File: config.mk
export PLATFORM = asap7
export DESIGN_NAME = button_debouncer
export DESIGN_NICKNAME = d
export VERILOG_FILES = /design/src/rtl/button_debouncer_pkg.sv /design/src/rtl/button_debouncer_channel.sv /design/src/rtl/button_debouncer.sv
export SDC_FILE = /design/constraint.sdc
export NUM_CORES = 1
export LEC_CHECK = 0
export BUFFER_PORTS_ARGS = -buffer_cell BUFx2_ASAP7_75t_R
export CORE_MARGIN = 1
export CORE_UTILIZATION = 40
export CORNER = TC
export CTS_CLUSTER_DIAMETER = 8
export CTS_CLUSTER_SIZE = 30
export DETAILED_ROUTE_END_ITERATION = 12
export PLACE_DENSITY = 0.6
export SYNTH_ARGS = -nofsm -noshare
export SYNTH_HDL_FRONTEND = slang
export SYNTH_HIERARCHICAL = 1
export SYNTH_MINIMUM_KEEP_SIZE = 0
export SYNTH_SLANG_ARGS = --single-unit
export TNS_END_PERCENT = 5
File: constraint.sdc
# times in ps, capacitances in fF
create_clock -name clk -period 260 [get_ports clk]
set_clock_uncertainty 10 [all_clocks]
set_input_delay 52 -clock clk [delete_from_list [all_inputs] [get_ports clk]]
set_output_delay 52 -clock clk [all_outputs]
set_load 5 [all_outputs]
File: src/rtl/button_debouncer_pkg.sv
// Shared constants for the button debouncer: board defaults and the
// per-channel counter action type.
package button_debouncer_pkg;

    localparam int unsigned DEFAULT_NUM_BUTTONS      = 4;
    localparam int unsigned DEFAULT_STABLE_TIMER_BIT = 17;  // ~10.9 ms at 12 MHz
    localparam bit          BOARD_ACTIVE_LOW         = 1'b1;

    typedef enum logic [1:0] {
        CNT_CLEAR,
        CNT_COUNT,
        CNT_COMMIT
    } cnt_action_e;

    // Raw pin level of a button that is not pressed.
    function automatic logic released_level(input bit active_low);
        return active_low;
    endfunction

endpackage

File: src/rtl/button_debouncer_channel.sv
// One debounced button: 2-flop synchronizer, stability counter, accepted
// level and one-cycle press/release pulses.
module button_debouncer_channel
    import button_debouncer_pkg::*;
#(
    parameter int unsigned STABLE_TIMER_BIT = DEFAULT_STABLE_TIMER_BIT,
    parameter bit          ACTIVE_LOW       = BOARD_ACTIVE_LOW
) (
    input  logic clk,
    input  logic rst,
    input  logic btn_i,
    output logic state_o,
    output logic press_o,
    output logic release_o
);

    localparam int unsigned     CW       = STABLE_TIMER_BIT + 1;
    localparam logic            RELEASED = released_level(ACTIVE_LOW);
    localparam logic [CW-1:0]   CNT_ONE  = CW'(1);

    logic          sync1_q, sync2_q;
    logic          sample;
    logic [CW-1:0] cnt_q, cnt_d;
    logic          state_q, state_d;
    logic          press_q, press_d;
    logic          release_q, release_d;
    cnt_action_e   action;

    // Normalized sample: 1 means pressed, whatever the board polarity.
    assign sample = sync2_q ^ ACTIVE_LOW;

    always_comb begin
        if (sample == state_q)
            action = CNT_CLEAR;
        else if (cnt_q[STABLE_TIMER_BIT])
            action = CNT_COMMIT;
        else
            action = CNT_COUNT;
    end

    always_comb begin
        // NOTE: every output of this block gets a default first, so no path
        // through the case leaves one unassigned and no latch is inferred.
        cnt_d     = cnt_q;
        state_d   = state_q;
        press_d   = 1'b0;
        release_d = 1'b0;
        case (action)
            CNT_CLEAR:  cnt_d = '0;
            CNT_COUNT:  cnt_d = cnt_q + CNT_ONE;
            CNT_COMMIT: begin
                cnt_d     = '0;
                state_d   = sample;
                press_d   = sample;
                release_d = ~sample;
            end
            default:    cnt_d = '0;
        endcase
    end

    // NOTE: all state uses non-blocking assignments so every flop samples
    // pre-edge values and the two synchronizer stages really are two stages.
    always_ff @(posedge clk) begin
        if (rst) begin
            // Loading the released level keeps a button held through reset
            // from looking like a fresh press.
            sync1_q   <= RELEASED;
            sync2_q   <= RELEASED;
            cnt_q     <= '0;
            state_q   <= 1'b0;
            press_q   <= 1'b0;
            release_q <= 1'b0;
        end else begin
            sync1_q   <= btn_i;
            sync2_q   <= sync1_q;
            cnt_q     <= cnt_d;
            state_q   <= state_d;
            press_q   <= press_d;
            release_q <= release_d;
        end
    end

    assign state_o   = state_q;
    assign press_o   = press_q;
    assign release_o = release_q;

endmodule

File: src/rtl/button_debouncer.sv
// Multi-button debouncer: one independent channel per pin, outputs
// concatenated into per-button vectors.
module button_debouncer
    import button_debouncer_pkg::*;
#(
    parameter int unsigned NUM_BUTTONS      = DEFAULT_NUM_BUTTONS,
    parameter int unsigned STABLE_TIMER_BIT = DEFAULT_STABLE_TIMER_BIT,
    parameter bit          ACTIVE_LOW       = BOARD_ACTIVE_LOW
) (
    input  logic                   clk,
    input  logic                   rst,
    input  logic [NUM_BUTTONS-1:0] btn_in,
    output logic [NUM_BUTTONS-1:0] btn_state,
    output logic [NUM_BUTTONS-1:0] btn_press,
    output logic [NUM_BUTTONS-1:0] btn_release
);

    for (genvar i = 0; i < NUM_BUTTONS; i++) begin : g_chan
        button_debouncer_channel #(
            .STABLE_TIMER_BIT (STABLE_TIMER_BIT),
            .ACTIVE_LOW       (ACTIVE_LOW)
        ) u_chan (
            .clk       (clk),
            .rst       (rst),
            .btn_i     (btn_in[i]),
            .state_o   (btn_state[i]),
            .press_o   (btn_press[i]),
            .release_o (btn_release[i])
        );
    end

endmodule

==> metrics.md, run 1 <==
| Metric | Value |
|---|---|
| GR Overflow Total | 0 |
| Pleak | 0.0597 uW |
| Worst-margin pin slew | 82.1 ps |
| Iter 0 DRT Violations | 152 |
| Vias | 3310 |
| Routability cong. | 0.495 |
| Crit start category | flip-flop |
| Synth Flop Type | DFFHQNx1 |
| Post-route setup TNS | 0 ps |
| Clock Power Share | 41.2% |
| Reg clk slew, reported paths | 30 ps |
| Most frequent cells after synthesis | DFFHQNx1, INVx1, AND3x1, NAND2x1, OAI21x1 |
| Antenna Diode Count | 0 |
| Max-cap viol count | 0 |
| Int Pwr | 577 uW |
| Syn avg cell area | 0.146 um^2 |
| # IOs | 18 |
| R2R depth | 4 |
| DIE WIDTH | 13.8 um |
| Final min period | 253 ps |
| Clock Path Buffers | 2 |
| GRT Overall Usage | 5.38% |
| Yosys warns | 36 |
| Synth Cell Area | 55.5 um^2 |
| Pin count of the biggest net entering global routing | 21 |
| First-pass GRT wire length | 1.36 mm |
| Setup slack after layout | 7.32 ps |
| Fin. Hold Viols | 0 |
| Synthesized flop and latch total | 92 |
| Number of global-route vias before repair | 3172 |
| Fraction of registers with async set/reset | 0% |
| Post-CTS resize count | 0 |
| Pwr Total | 740 uW |
| Cells after Synth | 380 |
| Power Density | 11500 nW/um^2 |
| HP Class | input pin to flip-flop |
| Share of cells above drive strength 1 | 35.3% |
| Final #Nets | 446 |
| # clock sinks | 92 |
| Root Buffer Master | BUFx4 |
| Fill cell count | 655 |
| Pre-CTS setup slack | 4.24 ps |
| Req. time, crit path | 304 ps |
| Max-slew violation count | 0 |
| Worst vdd ir | 3.78 mV |
| CP Class | flip-flop to flip-flop |
| Relative slew slack | 74.3% |
| Final HPWL DP | 542 um |
| Sequential share of the synthesized area | 48.4% |
| Post-synth net total | 386 |
| Die Ht | 13.8 um |
| Top cells by area, synth | DFFHQNx1, AND3x1, OAI21x1 |
| Core Rows | 43 |
| Crit end category | flip-flop |
| DR DRC count | 0 |
| Via/cell ratio | 6.23 |
| Sw frac | 21.9% |
| Routed Antenna Nets | 0 |
| Power share of the combinational group | 2.2% |
| Area Overhead vs Synth | 15.9% |
| Max Fanout on Critical Path | 6 |
| Run status | complete, no violations |
| Unique masters post-synth | 26 |
| Port bufs | 17 |
| Initial Util | 40.8% |
| CTS buffer count | 9 |
| Cell with the most instances after synthesis | DFFHQNx1 |
| CTS tree | done |
| CP arrival | 297 ps |
| Final wirelength | 771 um |
| Fmax | 3.96 GHz |
| Die area | 190 um^2 |
| Sequential share of power | 56.6% |
| Hold Path Stages | 3 |
| 1st-pass router iterations | 2 |
| Final setup violation count | 0 |
| H-tree lvl count | 3 |
| Synth top area share | 48.4% |
| WL per Instance | 1.45 um |
| WHS | 11.2 ps |
| Unrepaired setup endpoints after global routing | false |
| Core ar. | 136 um^2 |
| Dominant cell type by area after synthesis | DFFHQNx1 |
| Clock Latency Late Sink | 67 ps |
| Total net switching power | 162 uW |
| Crit share post-route | 97.2% |
## state kept, by name, summed over array words and instances (netlist names)
register	flops
g_chan.u_chan/sync2_q	4
g_chan.u_chan/cnt_q	72
g_chan.u_chan/release_o	4
g_chan.u_chan/state_o	4
g_chan.u_chan/sync1_q	4
g_chan.u_chan/press_o	4
## placed cells by master, fill, tap and decap left out, types with 16 or more instances in the layout
cell type and n:
INVx1 36, NAND2x1 24, OR3x1 20, OR2x2 20, OAI21x1 24, BUFx2 22, OR4x1 20, AND2x2 16
DFFHQNx1 92, AND3x1 32, BUFx3 36
## per-layer routing
metal,up-vias,track usage (%),wire length [um]
M1,1439,-,-
M3,65,9.49,347
M7,-,0,0
M6,0,0,0
M5,0,1.62,13
M2,1791,12.8,369
M4,15,2.59,40
## critical path, stage by stage, from the launching register on
cell	delay (ps)
DFFHQNx1	57
OR5x1	65
OR3x2	50
NOR2x1	22
AND5x2	35
## per-stage QoR
step / utilization (%) / instances / cell area [um^2]
final: 47.2 / 531 / 64.3
after global placement: 45.1 / 509 / 61.3
after detailed placement: 45.1 / 509 / 61.3
after global routing: 47.2 / 531 / 64.3
after CTS: 47.1 / 529 / 64.1
after floorplan: - / 380 / 55.5
## final timing paths
kind / start / endpoint / slack [ps]
setup / recovery: g_chan[0].u_chan/cnt_q[0] / g_chan[0].u_chan/cnt_q[17] / 7
hold reg to reg: g_chan[0].u_chan/sync1_q / g_chan[0].u_chan/sync2_q / 31
setup reg to reg: g_chan[0].u_chan/cnt_q[0] / g_chan[0].u_chan/cnt_q[17] / 7
hold / removal: btn_in[1] / g_chan[1].u_chan/sync1_q / 11
## power by group through the flow
stage | Clock, uW | Sequential [uW] | Combinational, uW
after global placement | 0 | 437 | 15.3
after detailed placement | 0 | 437 | 15.4
after floorplan | 0 | 438 | 9.86
after global routing | 324 | 419 | 17.4
after CTS | 312 | 419 | 16.5
final | 305 | 419 | 16.4
## layout make-up
class                      count  area (um^2)  area share, %
clock buffer                  12         1.87           2.90
clock inverter                 4        0.627          0.975
inverter                      36         1.57           2.45
multi-input combinational    244         26.2           40.7
sequential                    92         26.8           41.7
tap                           86         2.51           3.90
timing repair buffer          57         4.68           7.28
## what timing repair did
item,CTS,global route
endpoints found under the hold margin,4,0
setup buffers,0,2
hold buffers,4,0
setup endpoints to repair,0,1
## logic make-up (layout without fill, tap and decap cells)
family	Yosys count	after routing	synth area share, %
and+or+nand+nor	172	172	30.9
DFF	92	92	48.4
AOI/OAI and AO/OA	60	60	12.8
buffers and inverters	44	109	4.42
xor gates and xnor gates	12	12	3.47
Note: power is estimated with default switching activity, not from simulation.
==> run 2, diff against run 1 <==
--- a/config.mk
+++ b/config.mk
@@ -9,6 +9,7 @@
 export CORE_MARGIN = 1
 export CORE_UTILIZATION = 40
 export CORNER = TC
+export CTS_BUF_LIST = BUFx4_ASAP7_75t_R BUFx8_ASAP7_75t_R
 export CTS_CLUSTER_DIAMETER = 8
 export CTS_CLUSTER_SIZE = 30
 export DETAILED_ROUTE_END_ITERATION = 12
==> run 2 against run 1 <==
  * Core utilization shrank 0.49 points
  * Via count shrank 0.42%
  * Non-clock buffer count is the same
  * Cell count is the same
  * Combinational power is essentially flat
  * Worst hold slack gained 0.45 ps
  * Die area is the same
  * Setup slack lost 0.32 ps
  * First-iteration DRC count shrank 2.6%
  * Critical path depth is the same
  * Final area shrank 1.0%
  * Largest power group unchanged
==> metrics.md, run 2 (synthesis gave the netlist of run 1 again) <==
| Metric | Value |
|---|---|
| Sequential share of power | 62.5% |
| Max-slew violation count | 0 |
| Power share of the combinational group | 2.4% |
| Worst reg2reg path startpoint | g_chan[0].u_chan/cnt_q[0] |
| Die area | 190 um^2 |
| H-tree lvl count | 3 |
| Core Rows | 43 |
| GR Overflow Total | 0 |
| # placed instances | 509 |
| Crit share post-route | 97.3% |
| Final #Nets | 446 |
| Area Overhead vs Synth | 14.7% |
| Final HPWL DP | 542 um |
| Slowest cell on crit path | OR5x1 |
| Req. time, crit path | 304 ps |
| Routability cong. | 0.495 |
| Critical-path cell list | OR5x1 -> OR3x2 -> NOR2x1 -> AND5x2 |
| Worst vdd ir | 3.73 mV |
| Crit end category | flip-flop |
| CTS tree | done |
| Port bufs | 17 |
| Cell family with most CP delay | simple AND/OR/NAND/NOR gates |
| CP arrival | 297 ps |
| Area after DPL | 61.3 um^2 |
| Final setup violation count | 0 |
| Hold_sp | btn_in[1] |
| # IOs | 18 |
| Fin. Hold Viols | 0 |
| GRT Overall Usage | 5.33% |
| Share of cells above drive strength 1 | 35.3% |
| # clock sinks | 92 |
| Power Density | 10500 nW/um^2 |
| Int Pwr | 508 uW |
| HP Class | input pin to flip-flop |
| Pin count of the biggest net entering global routing | 21 |
| Die Ht | 13.8 um |
| First-pass GRT wire length | 1.35 mm |
| Total net switching power | 162 uW |
| Final wirelength | 762 um |
| Initial Util | 40.8% |
| WL per Instance | 1.44 um |
| CP Buf/Inv Count | 0 |
| Run status | complete, no violations |
| CP Class | flip-flop to flip-flop |
| Fmax | 3.95 GHz |
| Reg clk slew, reported paths | 30 ps |
| Max Fanout on Critical Path | 6 |
| Clock Latency Late Sink | 67 ps |
| DR DRC count | 0 |
| Setup crit start | g_chan[0].u_chan/cnt_q[0] |
| Sw frac | 24.2% |
| Final cell count without fillers | 531 |
| Fill cell count | 654 |
| Max incr delay on CP | 65 ps |
| Fin area | 63.6 um^2 |
| Commonest non-fill, non-tap cell in the layout | DFFHQNx1 |
| Crit start category | flip-flop |
| Number of global-route vias before repair | 3155 |
| Root Buffer Master | BUFx4 |
| Sequential cell area | 26.8 um^2 |
| R2R setup slack | 7 ps |
| Iter 0 DRT Violations | 148 |
| Worst-margin pin slew | 83.3 ps |
| Multi-input gate area | 26.2 um^2 |
| Commonest non-fill, non-tap cells in the layout | DFFHQNx1, INVx1, BUFx3, AND3x1 |
| CTS buffer count | 9 |
| Pleak | 0.0585 uW |
| Relative slew slack | 74.0% |
| Max reg flops | 72 |
| DIE WIDTH | 13.8 um |
| Core ar. | 136 um^2 |
| Top reg by flops | g_chan.u_chan/cnt_q |
| Routed Antenna Nets | 0 |
| Max-cap viol count | 0 |
| Vias | 3296 |
| Clock Power Share | 35.1% |
| Final min period | 253 ps |
| Antenna Diode Count | 0 |
| Via/cell ratio | 6.21 |
| 1st-pass router iterations | 2 |
| Clock Path Buffers | 2 |
## run 2: path summary, 6_finish.rpt
check,to,cells past startpoint
setup reg to reg,g_chan[0].u_chan/cnt_q[17],4
setup / recovery,g_chan[0].u_chan/cnt_q[17],4
hold / removal,g_chan[1].u_chan/sync1_q,3
hold reg to reg,g_chan[0].u_chan/sync2_q,1
## run 2: what timing repair did
action / CTS / global route
hold buffers: 4 / 0
setup buffers: 0 / 2
endpoints found under the setup margin: 0 / 1
hold endpoints to repair: 4 / 0
gates resized for setup: 0 / 0
## run 2: layout make-up
cell class	instances	share of cell area [%]
clock buffer	10	1.60
sequential	92	42.2
multi-input combinational	244	41.2
inverter	36	2.48
timing repair buffer	57	7.36
clock inverter	6	1.26
tap	86	3.94
## run 2: routing by layer
metal	up-vias	GRT usage [%]	wire length, um
M7	-	0	0
M6	0	0	0
M5	0	1.49	13
M4	15	2.59	39
M3	64	9.41	341
M2	1778	12.8	368
M1	1439	-	-
## run 2: power by group through the flow
stage | Combinational, uW | Clock, uW | Sequential, uW
2_1_floorplan | 9.86 | 0 | 438
3_3_place_gp | 15.3 | 0 | 437
3_5_place_dp | 15.4 | 0 | 437
4_1_cts | 16.5 | 242 | 419
5_1_grt | 17.4 | 254 | 419
6_report | 16.4 | 235 | 419
## run 2: metrics by stage
stage / setup TNS, ps / power [uW] / setup slack [ps] / util (%) / hold WS (ps)
2_1_floorplan: -28.8 / 447 / -6.57 / - / 35.7
3_3_place_gp: 0 / 452 / 8.38 / 45.1 / 36.1
3_5_place_dp: 0 / 453 / 4.24 / 45.1 / 35.9
4_1_cts: 0 / 677 / 4.09 / 46.6 / 8.85
5_1_grt: -0.303 / 691 / -0.303 / 46.7 / 6.30
6_report: 0 / 670 / 7.00 / 46.7 / 11.6
## run 2: worst register-to-register path, stage delays in order, from the launching register on
cell and delay [ps]:
DFFHQNx1 57, OR5x1 65, OR3x2 51, NOR2x1 22
AND5x2 36
==> run 3, diff against run 2 <==
==> constraint.sdc (replaced) <==
# times in ps, capacitances in fF
create_clock -name clk -period 260 [get_ports clk]
set_clock_uncertainty 10 [all_clocks]
set_input_delay 39 -clock clk [delete_from_list [all_inputs] [get_ports clk]]
set_output_delay 39 -clock clk [all_outputs]
set_load 5 [all_outputs]
==> run 3 against run 2 <==
  * Worst hold slack improved by 5.9 ps
  * Clock power shrank 6%
  * Setup slack better by 0.78 ps
  * Core utilization decreased by 0.19 points
  * Count of clock-buffer cells in the layout up 1
  * First-iteration DRC count shrank 41%
  * Via count increased by 1.4%
  * Die area unchanged
  * Register-to-register slack about the same
  * Critical path depth did not move
  * Largest power group unchanged
==> metrics.md, run 3 (synthesis gave the netlist of run 1 again) <==
| Metric | Value |
|---|---|
| Post-CTS setup buffers | 0 |
| Reg clk slew, reported paths | 27 ps |
| # IOs | 18 |
| Req. time, crit path | 303 ps |
| Power Density | 10400 nW/um^2 |
| Vias | 3343 |
| Crit start category | flip-flop |
| # clock sinks | 92 |
| Fin. Hold Viols | 0 |
| Pin count of the biggest net entering global routing | 21 |
| Clock Path Buffers | 2 |
| Port bufs | 17 |
| Area Overhead vs Synth | 14.2% |
| Worst-margin pin slew | 81.7 ps |
| Final setup violation count | 0 |
| Worst vdd ir | 3.12 mV |
| Core ar. | 136 um^2 |
| Final #Nets | 448 |
| Root Buffer Master | BUFx4 |
| Routed Antenna Nets | 0 |
| Routability cong. | 0.495 |
| Max-slew violation count | 0 |
| Sequential cell area | 26.8 um^2 |
| H-tree lvl count | 3 |
| DR WL M3 | 327 um |
| Final cell count without fillers | 532 |
| First-pass GRT wire length | 1.32 mm |
| Run status | complete, no violations |
| Die Ht | 13.8 um |
| Hold_sp | rst |
| Unrepaired setup endpoints after global routing | false |
| # placed instances | 509 |
| Pre-CTS setup slack | 5.08 ps |
| GRT Overall Usage | 5.22% |
| Pleak | 0.0581 uW |
| R2R setup slack | 8 ps |
| GR Overflow Total | 0 |
| Fmax | 3.96 GHz |
| DIE WIDTH | 13.8 um |
| Clock Latency Late Sink | 65 ps |
| Post-CTS resize count | 0 |
| Multi-input gate area | 26.2 um^2 |
| Commonest non-fill, non-tap cell in the layout | DFFHQNx1 |
| Final wirelength | 759 um |
| Worst reg2reg path startpoint | g_chan[0].u_chan/cnt_q[0] |
| HP Class | input pin to flip-flop |
| R2R depth | 4 |
| Iter 0 DRT Violations | 87 |
| Crit end category | flip-flop |
| Crit share post-route | 97.0% |
| Slowest cell on crit path | OR5x1 |
| WHS Endpoint | g_chan[1].u_chan/sync1_q |
| Initial Util | 40.8% |
| Number of global-route vias before repair | 3130 |
| Max-cap viol count | 0 |
| CP Class | flip-flop to flip-flop |
| Core Rows | 43 |
| Critical-path cell list | OR5x1 -> OR3x2 -> NOR2x1 -> AND5x2 |
| Setup crit start | g_chan[0].u_chan/cnt_q[0] |
| DR DRC count | 0 |
| Relative slew slack | 74.5% |
| Hold Path Stages | 2 |
| CP arrival | 295 ps |
| Area after DPL | 61.3 um^2 |
| WL per Instance | 1.43 um |
| M2 wire length | 376 um |
| Share of cells above drive strength 1 | 35.4% |
| Max incr delay on CP | 65 ps |
| Commonest non-fill, non-tap cells in the layout | DFFHQNx1, INVx1, BUFx3, AND3x1, BUFx2 |
| Antenna Diode Count | 0 |
| Die area | 190 um^2 |
| Reg-to-reg endpoint | g_chan[0].u_chan/cnt_q[17] |
| 1st-pass router iterations | 2 |
| Wire length on M4 | 35 um |
| Final HPWL DP | 541 um |
| Top reg by flops | g_chan.u_chan/cnt_q |
| Fin area | 63.3 um^2 |
| Fill cell count | 648 |
| Via/cell ratio | 6.28 |
| Setup slack after layout | 7.79 ps |
| Final min period | 252 ps |
| CTS buffer count | 9 |
| Max reg flops | 72 |
| CTS tree | done |
| Max Fanout on Critical Path | 6 |
run 3: power by group:
group	internal, uW	switching, uW	total [uW]
Sequential	417	1.51	419
Clock	82.9	138	221
Combinational	8.41	8.86	17.3
Total	509	148	657
run 3: worst max-delay path, delay by kind of cell, from the launching register on:
family	cells	cell delay, ps
flip-flops	1	57
AND/OR/NAND/NOR	4	172
run 3: metal layers:
metal,track usage [%],part of all wire [%],up-vias
M6,0,0,0
M1,-,-,1442
M4,1.66,4.6,17
M7,0,0,-
M3,8.79,43,94
M2,12.9,50,1790
M5,2.46,2.8,0
run 3: how the worst max path moves through the flow:
stage / end / slack, ps / cells past startpoint
2_1_floorplan: g_chan[0].u_chan/cnt_q[17] / -7 / 5
3_3_place_gp: g_chan[3].u_chan/cnt_q[17] / 10 / 4
3_5_place_dp: g_chan[3].u_chan/cnt_q[17] / 5 / 4
4_1_cts: g_chan[3].u_chan/cnt_q[17] / 6 / 4
5_1_grt: g_chan[0].u_chan/cnt_q[17] / 0.5 / 4
6_report: g_chan[0].u_chan/cnt_q[17] / 8 / 4
run 3: through the flow:
stage,util (%),setup TNS (ps),hold WS (ps),power [uW]
6_report,46.6,0,17.5,657
5_1_grt,46.6,0,11.6,676
4_1_cts,46.6,0,14.1,664
3_5_place_dp,45.1,0,36.0,453
3_3_place_gp,45.1,0,36.1,453
2_1_floorplan,-,-28.8,35.5,447
run 3: layout make-up:
| cell class | instances | area share (%) |
|---|---|---|
| Timing Repair Buffer | 59 | 7.57 |
| Inverter | 36 | 2.49 |
| Tap cell | 86 | 3.96 |
| Sequential cell | 92 | 42.4 |
| Clock buffer | 11 | 1.77 |
| Clock inverter | 4 | 0.506 |
| Multi-Input combinational cell | 244 | 41.3 |
run 3: repair_timing:
| item | in CTS | in global routing |
|---|---|---|
| endpoints found under the setup margin | 0 | 1 |
| hold buffers | 8 | 0 |
| endpoints found under the hold margin | 4 | 0 |
